### src/rtl/ex_mem_stage.sv
// EX/MEM pipeline register for the 32-bit MIPS core: registers the adder result, derives
// ALU flags, detects alignment/overflow faults and raises precise exceptions plus MEM->EX forwarding.
module ex_mem_stage (
    input  logic        clk,
    input  logic        reset,
    input  logic        ex_valid,
    input  logic [31:0] ex_sum,
    input  logic [31:0] ex_cout,
    input  logic [31:0] ex_store_data,
    input  logic [31:0] ex_pc,
    input  logic [4:0]  ex_rd,
    input  logic        ex_reg_write,
    input  logic        ex_mem_read,
    input  logic        ex_mem_write,
    input  logic        ex_ovf_trap,
    input  logic        stall,
    input  logic        flush,
    input  logic        exc_ack,
    output logic        mem_valid,
    output logic [31:0] mem_result,
    output logic [31:0] mem_store_data,
    output logic [31:0] mem_pc,
    output logic [4:0]  mem_rd,
    output logic        mem_reg_write,
    output logic        mem_mem_read,
    output logic        mem_mem_write,
    output logic        mem_zero,
    output logic        mem_carry,
    output logic        mem_ovf,
    output logic        fwd_valid,
    output logic [4:0]  fwd_rd,
    output logic [31:0] fwd_data,
    output logic        exc_pending,
    output logic [1:0]  exc_cause,
    output logic [31:0] epc,
    output logic        exc_flush
);
    logic        valid_q, reg_write_q, mem_read_q, mem_write_q;
    logic        zero_q, carry_q, ovf_q;
    logic [31:0] result_q, store_data_q, pc_q, epc_q;
    logic [4:0]  rd_q;
    logic        pending_q, exc_flush_q;
    logic [1:0]  cause_q;

    logic        zero_d, carry_d, ovf_d, addr_err_d, fault_d;
    logic [1:0]  cause_d;

    always_comb begin
        zero_d     = (ex_sum == 32'd0);
        carry_d    = ex_cout[31];
        ovf_d      = ex_cout[31] ^ ex_cout[30];
        addr_err_d = (ex_mem_read | ex_mem_write) & (ex_sum[1:0] != 2'b00);
        fault_d    = ex_valid & ((ex_ovf_trap & ovf_d) | addr_err_d);
        // Overflow outranks the alignment check; a load outranks a store.
        if (ex_ovf_trap && ovf_d)
            cause_d = 2'b01;
        else if (ex_mem_read)
            cause_d = 2'b10;
        else
            cause_d = 2'b11;
    end

    always_ff @(posedge clk) begin
        if (reset) begin
            valid_q      <= 1'b0;
            reg_write_q  <= 1'b0;
            mem_read_q   <= 1'b0;
            mem_write_q  <= 1'b0;
            zero_q       <= 1'b0;
            carry_q      <= 1'b0;
            ovf_q        <= 1'b0;
            result_q     <= 32'd0;
            store_data_q <= 32'd0;
            pc_q         <= 32'd0;
            rd_q         <= 5'd0;
            epc_q        <= 32'd0;
            cause_q      <= 2'b00;
            pending_q    <= 1'b0;
            exc_flush_q  <= 1'b0;
        end else begin
            exc_flush_q <= 1'b0;
            if (exc_ack)
                pending_q <= 1'b0;
            if (flush) begin
                valid_q     <= 1'b0;
                reg_write_q <= 1'b0;
                mem_read_q  <= 1'b0;
                mem_write_q <= 1'b0;
                zero_q      <= 1'b0;
                carry_q     <= 1'b0;
                ovf_q       <= 1'b0;
            end else if (!stall) begin
                valid_q      <= ex_valid;
                reg_write_q  <= ex_reg_write & ~fault_d;
                mem_read_q   <= ex_mem_read & ~fault_d;
                mem_write_q  <= ex_mem_write & ~fault_d;
                zero_q       <= zero_d;
                carry_q      <= carry_d;
                ovf_q        <= ovf_d;
                result_q     <= ex_sum;
                store_data_q <= ex_store_data;
                pc_q         <= ex_pc;
                rd_q         <= ex_rd;
                // An ack on the same edge frees the slot, so the new fault is recorded.
                if (fault_d && (!pending_q || exc_ack)) begin
                    pending_q   <= 1'b1;
                    cause_q     <= cause_d;
                    epc_q       <= ex_pc;
                    exc_flush_q <= 1'b1;
                end
            end
        end
    end

    assign mem_valid      = valid_q;
    assign mem_result     = result_q;
    assign mem_store_data = store_data_q;
    assign mem_pc         = pc_q;
    assign mem_rd         = rd_q;
    assign mem_reg_write  = reg_write_q;
    assign mem_mem_read   = mem_read_q;
    assign mem_mem_write  = mem_write_q;
    assign mem_zero       = zero_q;
    assign mem_carry      = carry_q;
    assign mem_ovf        = ovf_q;
    assign fwd_valid      = valid_q & reg_write_q & (rd_q != 5'd0);
    assign fwd_rd         = rd_q;
    assign fwd_data       = result_q;
    assign exc_pending    = pending_q;
    assign exc_cause      = cause_q;
    assign epc            = epc_q;
    assign exc_flush      = exc_flush_q;
endmodule

### config.mk
export PLATFORM = ihp-sg13g2
export DESIGN_NAME = ex_mem_stage
export DESIGN_NICKNAME = d
export VERILOG_FILES = /design/src/rtl/ex_mem_stage.sv
export SDC_FILE = /design/constraint.sdc
export NUM_CORES = 1
export LEC_CHECK = 0
export CORE_UTILIZATION = 40
export CTS_CLUSTER_DIAMETER = 80
export DETAILED_ROUTE_END_ITERATION = 16
export DONT_BUFFER_PORTS = 1
export SLEW_MARGIN = 20
export SYNTH_ARGS = -nofsm -noshare
export SYNTH_HDL_FRONTEND = slang
export SYNTH_SLANG_ARGS = --single-unit
export TNS_END_PERCENT = 30
### constraint.sdc
create_clock -name clk -period 1.2 [get_ports clk]
set_clock_uncertainty 0.1 [all_clocks]
set_input_delay 0.24 -clock clk [delete_from_list [all_inputs] [get_ports clk]]
set_output_delay 0.24 -clock clk [all_outputs]
set_load 0.02 [all_outputs]
==> results.cfg, run 1 <==
[worst_setup_path]
setup.worst_path.end_class = primary output
path_cells = nor4_2, a21oi_2
setup.worst_path.class = reg -> out
crit_fanout = 2
critPathTopFamily = flip-flops
max_stage_delay_ns = 0.19
cp-endpoint = fwd_valid
start_kind = register
r2r-start = fwd_rd[2]
path_depth = 2
crit_buf_inv = 0
critPathSlowestCell = dfrbpq_2
critical_path_required_ns = 0.86
r2r_end = fwd_rd[2]
r2r_slack_ns = -0.009
cp-startpoint = fwd_rd[3]
ff2ff_path_depth = 4
arrival_ns = 0.87

[timing]
max_freq_mhz = 827
final_max_slew_viol_count = 0
drv_fanout = 2
fin_crit_sh = 1.01
setup_viol = 2
min_period_ns = 1.21
max_slew.worst_pin.slew_ns = 0.485
grt_setup_unrepaired = true
hold_slack_ns = -0.0255
setup_ws_ns = -0.00901
hold_violations = 9
slew_headroom = 0.807

[clocking]
clk_root_buffer_cell = buf_8
clock_sinks = 144
cts_buffers = 49
cts_tree = done
cts.path.max_buffers = 3
path_clk_slew_ns = 0.02
cts_post_setup_buffers_inserted = 0
cts_htree_levels = 5
clk_latency_ns = 0.36

[floorplanning]
taps = 0
num_rows = 45
ioPinCount = 325
initial_utilization = 0.407
dieArea_mm2 = 0.0431
die_y_um = 208
die_x_um = 208
core_mm2 = 0.0293

[detailed_routing]
metal3WireLength_um = 13600
ant_nets = 0
metal4_length_um = 953
routed_wl_um = 31700
metal2_length_um = 17200
drt_iter0_drc = 305
wl_per_cell_um = 29.6
drt_first_pass_iters = 4
post-route-drc-count = 0
vias_per_cell = 5.36
dr_total_vias = 5746

[logic_synthesis]
netlist.area_leader.share = 0.592
avgSynthCellArea_um2 = 17.4
post_synth_mux_area_share = 0.0533
syn-instance-count = 685
ys_ff_latch = 144
synth_area_leaders = dfrbpq_1, nand2_1, a21oi_1
yosys.area_share.simple = 0.201
synthesis.area_mm2 = 0.0119
synth_comb_area_leader = simple AND/OR/NAND/NOR gates
yosys.cell_types.count = 26
synth_xor_area_frac = 0.00122
yosys.area.top_type = dfrbpq_1
synth-seq-area-share = 0.592
synth_compound_area_frac = 0.0861
yosys_warnings = 1
synth_flop_cell = dfrbpq_1

[min_path]
min_path_cells = 2
hp-class = in -> reg

[power]
power_density_mw_per_mm2 = 765
peakVddDrop_v = 0.00743
p_leak_uw = 0.879

[grt]
grt.total_usage = 0.0934
grt_pass1_vias = 5885
grt_pass1_wl_um = 45000
grt_antenna_before_repair = 0
grt_max_degree = 174
grt_overflow_total = 0

[placement]
dp_hpwl_um = 20400
port_buffers = 0
dpl_cell_area_mm2 = 0.0128
gp_congestion = 0.555

[final_layout]
utilization = 0.605
final_cell_mix = nand2_1, dlygate4sd3_1, tiehi, dfrbpq_1, a21oi_1
syn_to_final_growth_pct = 48.7
n_antenna_cell = 0
finalNetCount = 1202
multi_input_area_mm2 = 0.00409
regArea_mm2 = 0.00706
drive_gt1_frac = 0.0774
num-fill-cells = 1436
fin_area_mm2 = 0.0177
mostFrequentLayoutCell = nand2_1

[job]
maxCapViolCount = 0

[outcome]
status = finished, violations left
violations = negative hold slack, max-fanout violations, negative setup slack
[worst reg2reg max path: cells and delay by family (launching register included)]
kind | cells | stage delay (ns)
buffers and inverters | 2 | 0.59
DFF | 1 | 0.20
and+or+nand+nor | 1 | 0.11
AOI/OAI and AO/OA | 1 | 0.09
[metrics by stage]
stage / std cells / total power, uW / TNS (ns) / worst slack [ns]
after floorplan: 828 / 7360 / 0 / 0.0164
after global placement: 808 / 7430 / -1.37 / -0.117
after detailed placement: 809 / 7450 / -1.20 / -0.120
after CTS: 1050 / 13500 / -0.0132 / -0.0132
after global routing: 1073 / 14000 / -0.255 / -0.0760
final: 1073 / 13600 / -0.0146 / -0.00901
[cells in the mapped netlist (all sizes together), types with 2 or more instances]
library cell	instances
buf	84
nor2	5
nor2b	65
nand2	204
nor4	8
a21oi	105
mux2	35
and2	3
nor3	2
nand3	6
o21ai	7
dfrbpq	144
nand2b	2
or2	3
inv	5
[sequential cells by signal (all words and copies together) (netlist names)]
signal          flops
exc_pending         1
exc_flush           1
mem_zero            1
epc                32
exc_cause           2
mem_store_data     32
mem_valid           1
mem_ovf             1
fwd_data           32
mem_carry           1
fwd_rd              5
mem_mem_read        1
mem_pc             32
mem_mem_write       1
mem_reg_write       1
[cell families (layout without fill, tap and decap cells)]
family | count (synthesis) | after routing
AOI/OAI and AO/OA | 113 | 113
muxes | 35 | 35
buffers and inverters | 89 | 334
and+or+nand+nor | 302 | 302
DFF | 144 | 144
xor gates and xnor gates | 1 | 1
other | 1 | 144
[worst min path at each step]
stage	slack [ns]	startpoint	end
3_5_place_dp	0.21	exc_pending	exc_pending
2_1_floorplan	0.23	mem_zero	mem_zero
4_1_cts	-0.12	ex_store_data[20]	mem_store_data[20]
6_report	-0.03	reset	exc_cause[0]
3_3_place_gp	0.22	exc_pending	exc_pending
5_1_grt	0.004	ex_ovf_trap	exc_cause[0]
[routing by layer]
metal,global-route usage,share of wire
Metal4,0.00185,0.030
Metal5,0,0
Metal3,0.143,0.43
Metal2,0.239,0.54
[final cells by class]
cell class,instances,share of cell area
Multi-Input combinational cell,451,0.231
Clock buffer,49,0.0848
Clock inverter,16,0.00491
Inverter,5,0.00154
Sequential cell,144,0.398
Timing Repair Buffer,264,0.221
Tie cell,144,0.0589
[report_power, final]
| part | internal [uW] | switching, uW |
|---|---|---|
| Clock | 3990 | 1750 |
| Combinational | 514 | 337 |
| Sequential | 6740 | 229 |
[repair_timing]
action | CTS | global route
gates resized for setup | 2 | 11
hold buffers | 176 | 23
endpoints found under the setup margin | 1 | 46
hold endpoints to repair | 144 | 32
cloned | 0 | 0
pin swaps | 2 | 2
(Power assumes the default switching activity.)
==> run 2: changes to the inputs <==
--- a/config.mk
+++ b/config.mk
@@ -5,7 +5,8 @@
 export SDC_FILE = /design/constraint.sdc
 export NUM_CORES = 1
 export LEC_CHECK = 0
-export CORE_UTILIZATION = 40
+export ABC_AREA = 1
+export CORE_UTILIZATION = 25
 export CTS_CLUSTER_DIAMETER = 80
 export DETAILED_ROUTE_END_ITERATION = 16
 export DONT_BUFFER_PORTS = 1
==> results.cfg, run 2 <==
[outcome]
status = finished, violations left
violations = max-fanout violations

[power]
peakVddDrop_v = 0.00947
power_density_mw_per_mm2 = 799
p_leak_uw = 2.10
total_power_uw = 13900

[min_path]
hp-class = in -> reg

[clocking]
path_clk_slew_ns = 0.02
cts_tree = done
clock_sinks = 144
clk_root_buffer_cell = buf_8
cts_post_setup_buffers_inserted = 0
clk_latency_ns = 0.36
cts_htree_levels = 5
cts_buffers = 49
cts.path.max_buffers = 3

[worst_setup_path]
critical_path_required_ns = 0.86
setup.worst_path.end_class = primary output
arrival_ns = 0.82
setup.worst_path.class = reg -> out
start_kind = register
crit_fanout = 2

[logic_synthesis]
synthesis.area_mm2 = 0.0125
synth.most_common_cell = dfrbpq_1
yosys.area.top_type = dfrbpq_1
synth.top_cells.by_count = dfrbpq_1, inv_1, a21oi_1
netlist.area_leader.share = 0.564
syn-instance-count = 772
ys_ff_latch = 144
synth_flop_cell = dfrbpq_1
yosys_warnings = 1
avgSynthCellArea_um2 = 16.2
yosys.cell_types.count = 20
synth_area_leaders = dfrbpq_1, a21oi_1, o21ai_1
synth-seq-area-share = 0.564

[detailed_routing]
dr_total_vias = 6077
drt_first_pass_iters = 4
wl_per_cell_um = 29.5
routed_wl_um = 33200
vias_per_cell = 5.39
ant_nets = 0
drt_iter0_drc = 278
post-route-drc-count = 0

[final_layout]
mostFrequentLayoutCell = inv_1
n_antenna_cell = 0
finalNonFillerCells = 1127
drive_gt1_frac = 0.172
syn_to_final_growth_pct = 39.4
finalNetCount = 1256
fin_area_mm2 = 0.0175
final_cell_mix = inv_1, tiehi, dfrbpq_1, a21oi_1, dlygate4sd3_1

[grt]
grt_pass1_vias = 6231
grt_max_degree = 17
grt_overflow_total = 0
grt_pass1_wl_um = 48400
grt.total_usage = 0.0650
grt_antenna_before_repair = 0

[timing]
max_slew.worst_pin.slew_ns = 0.276
max_freq_mhz = 861
drv_fanout = 1
grt_setup_unrepaired = true
hold_slack_ns = 0.0284
hold_violations = 0
final_max_slew_viol_count = 0
setup_viol = 0
fin_crit_sh = 0.968
min_period_ns = 1.16
slew_headroom = 0.890

[floorplanning]
core_mm2 = 0.0489
ioPinCount = 325
num_rows = 58
die_x_um = 259
die_y_um = 259
taps = 0
dieArea_mm2 = 0.0669
initial_utilization = 0.256

[placement]
dp_hpwl_um = 24700
port_buffers = 0
gp_congestion = 0.583
placed_cells = 952
dpl_cell_area_mm2 = 0.0140

[job]
maxCapViolCount = 0
[run 2: cell types whose count changed in the layout (fill, tap and decap cells not counted), moves of 42 or more]
cell and delta:
buf_1 +42, dlygate4sd3_1 -89, inv_1 +136, nand2_1 -179
nand2_2 +59, nor2b_1 -59, o21ai_1 +101
[run 2: power by group]
part | switching [uW] | internal (uW)
registers | 349 | 6840
clock network | 1810 | 3990
logic | 491 | 471
[run 2: stage by stage]
stage / utilization / setup TNS [ns] / setup slack (ns)
3_3_place_gp: 0.286 / -3.42 / -0.127
4_1_cts: 0.356 / -0.0129 / -0.0129
6_report: 0.357 / 0 / 0.0381
2_1_floorplan: - / 0 / 0.121
5_1_grt: 0.357 / -0.0280 / -0.0280
3_5_place_dp: 0.286 / -5.43 / -0.169
[run 2: logic make-up after synthesis]
kind of cell | share of synthesized area
compound gates | 0.159
buf+inv | 0.135
flops | 0.564
other cells | 0.000580
simple gates | 0.142
[run 2: critical path: stages (launching register included)]
cell and delay [ns]:
dfrbpq_2 0.19, nor3_2 0.10, a21oi_2 0.08, buf_8 0.09
[run 2: final timing paths]
check | startpoint | slack (ns) | cells after the start | end
hold reg to reg | mem_zero | 0.29 | 2 | mem_zero
setup / recovery | fwd_rd[1] | 0.04 | 3 | fwd_valid
setup reg to reg | exc_pending | 0.13 | 5 | epc[6]
hold / removal | ex_cout[31] | 0.03 | 5 | mem_ovf
[run 2: layer usage]
metal / track usage / up-vias / routed length, um / share of wire
Metal5: 0 / - / 0 / 0
Metal4: 0.00271 / 0 / 984 / 0.030
Metal3: 0.103 / 142 / 14700 / 0.44
Metal2: 0.160 / 2825 / 17500 / 0.53
Metal1: - / 3110 / - / -
[run 2: timing repair]
action	in CTS	in global routing
hold buffers	110	0
pin swaps	2	3
hold endpoints to repair	140	0
gates resized for setup	6	5
endpoints found under the setup margin	1	6
[run 2: cell type report]
type,instances,area (um2)
repair buffers,239,3170
tie cells,144,1050
inverters,143,782
fillers,3068,31500
clock buffers,49,1500
multi-input cells,392,3800
flip-flops and latches,144,7060
clock inverters,16,87.1
==> run 3: changes to the inputs <==
--- a/config.mk
+++ b/config.mk
@@ -8,6 +8,7 @@
 export ABC_AREA = 1
 export CORE_UTILIZATION = 25
 export CTS_CLUSTER_DIAMETER = 80
+export CTS_CLUSTER_SIZE = 7
 export DETAILED_ROUTE_END_ITERATION = 16
 export DONT_BUFFER_PORTS = 1
 export SLEW_MARGIN = 20
==> constraint.sdc (replaced) <==
create_clock -name clk -period 1.2 [get_ports clk]
set_clock_uncertainty 0.1 [all_clocks]
set_input_delay 0.24 -clock clk [delete_from_list [all_inputs] [get_ports clk]]
set_output_delay 0.24 -clock clk [all_outputs]
set_load 0.1 [all_outputs]
==> results.cfg, run 3 (synthesis gave the netlist of run 2 again) <==
[floorplanning]
initial_utilization = 0.256
dieArea_mm2 = 0.0669
core_mm2 = 0.0489
taps = 0
ioPinCount = 325
die_y_um = 259
die_x_um = 259
num_rows = 58

[power]
power_density_mw_per_mm2 = 797
p_leak_uw = 2.04
p_seq_frac = 0.456
intPower_uw = 11500
p_clk_frac = 0.383
p_comb_frac = 0.161
p_switching_uw = 3710
swShare = 0.244
peakVddDrop_v = 0.0141

[detailed_routing]
wl_per_cell_um = 27.7
metal3WireLength_um = 15100
metal4_length_um = 1110
post-route-drc-count = 0
ant_nets = 0
metal2_length_um = 18600
dr.max_layer_used = Metal4
drt_first_pass_iters = 6
dr_total_vias = 6485
drt_iter0_drc = 315
routed_wl_um = 34700
vias_per_cell = 5.18

[min_path]
holdPathEnd = epc[27]
hp-class = in -> reg
min_path_cells = 4
hold_start = reset

[clocking]
clk_latency_ns = 0.37
cts_buffers = 49
cts_post_setup_buffers_inserted = 0
clock_sinks = 144
path_clk_slew_ns = 0.03
clk_root_buffer_cell = buf_8
cts_tree = done
cts_htree_levels = 5
cts.path.max_buffers = 3

[job]
maxCapViolCount = 0

[outcome]
status = finished, violations left
violations = max-fanout violations, negative setup slack

[timing]
final_max_slew_viol_count = 0
slew_headroom = 0.878
max_freq_mhz = 833
min_period_ns = 1.20
setup_ws_ns = -0.00103
drv_fanout = 1
max_slew.worst_pin.slew_ns = 0.306
grt_setup_unrepaired = true
hold_slack_ns = 0.0333
hold_violations = 0
setup_viol = 1
fin_crit_sh = 1.00

[final_layout]
finalNetCount = 1381
fin_area_mm2 = 0.0191
mostFrequentLayoutCell = inv_1
n_antenna_cell = 0
syn_to_final_growth_pct = 52.6
final_cell_mix = inv_1, tiehi, dfrbpq_1, buf_2, dlygate4sd3_1
num-fill-cells = 2988
finalNonFillerCells = 1252
drive_gt1_frac = 0.272

[worst_setup_path]
ff2ff_path_depth = 7
r2r_end = epc[14]
r2r_slack_ns = 0.14
arrival_ns = 0.86
critPathSlowestCell = dfrbpq_2
start_kind = register
max_stage_delay_ns = 0.19
critical_path_required_ns = 0.86
r2r-start = exc_pending
crit_fanout = 2
path_cells = nor3_2, a21oi_2, buf_8
setup.worst_path.class = reg -> out
setup.worst_path.end_class = primary output

[grt]
grt_max_degree = 17
grt_overflow_total = 0
grt_pass1_vias = 6745
grt_pass1_wl_um = 50500
grt.total_usage = 0.0673
grt_antenna_before_repair = 0

[placement]
dp_hpwl_um = 25600
gp_congestion = 0.585
port_buffers = 0
placed_cells = 1076
dpl_cell_area_mm2 = 0.0155
pre_cts_slack_ns = -0.105
==> run 3: cell count changes in the layout (fill, tap and decap cells not counted), sizes merged <==
cell         change
buf            +124
dlygate4sd3      +1
==> run 3: timing repair <==
action / 4_1_cts / 5_1_grt
hold buffers: 111 / 0
endpoints found under the hold margin: 139 / 0
setup endpoints to repair: 6 / 39
resized for setup: 5 / 22
gates cloned: 0 / 0
pin swaps: 2 / 0
==> run 3: how the worst max path moves through the flow <==
stage                      startpoint   endpoint  slack (ns)  cells after the start
after CTS                   fwd_rd[1]  fwd_valid       -0.03                      3
after detailed placement    ex_sum[1]    epc[28]       -0.11                      8
final                       fwd_rd[2]  fwd_valid      -0.001                      3
after floorplan             fwd_rd[3]  fwd_valid       -0.08                      2
after global placement    ex_cout[30]    epc[10]       -0.11                      7
after global routing        fwd_rd[1]  fwd_valid       -0.07                      3
==> run 3: area by class of cell <==
class | instances | area, um2 | share of cell area
timing repair buffer | 364 | 4820 | 0.252
clock buffer | 49 | 1500 | 0.0787
tie | 144 | 1050 | 0.0547
clock inverter | 16 | 87.1 | 0.00456
sequential | 144 | 7070 | 0.370
multi-input combinational | 392 | 3800 | 0.199
inverter | 143 | 782 | 0.0409
==> run 3: worst max-delay path: cells and delay by family, from the launching register on <==
| kind | cells | cell delay, ns |
|---|---|---|
| AO/OA/AOI/OAI | 1 | 0.08 |
| buffers and inverters | 1 | 0.12 |
| flip-flops | 1 | 0.19 |
| AND/OR/NAND/NOR | 1 | 0.11 |
==> run 3: power groups by stage <==
stage	Sequential [uW]	Combinational (uW)	Clock (uW)
6_report	6940	2460	5830
5_1_grt	6960	2580	6190
4_1_cts	6930	2410	5960
3_5_place_dp	6980	2170	0
3_3_place_gp	6980	2150	0
2_1_floorplan	7890	776	0
==> run 3: layer usage <==
| layer | track usage | vias to the layer above |
|---|---|---|
| Metal5 | 0 | - |
| Metal1 | - | 3361 |
| Metal3 | 0.107 | 144 |
| Metal4 | 0.00149 | 0 |
| Metal2 | 0.167 | 2980 |
==> run 3: per-stage QoR <==
step | util | TNS (ns) | total power (uW)
after floorplan | - | -0.498 | 8670
after global placement | 0.316 | -2.56 | 9130
after detailed placement | 0.317 | -2.94 | 9150
after CTS | 0.387 | -0.0333 | 15300
after global routing | 0.390 | -0.143 | 15700
final | 0.390 | -0.00103 | 15200
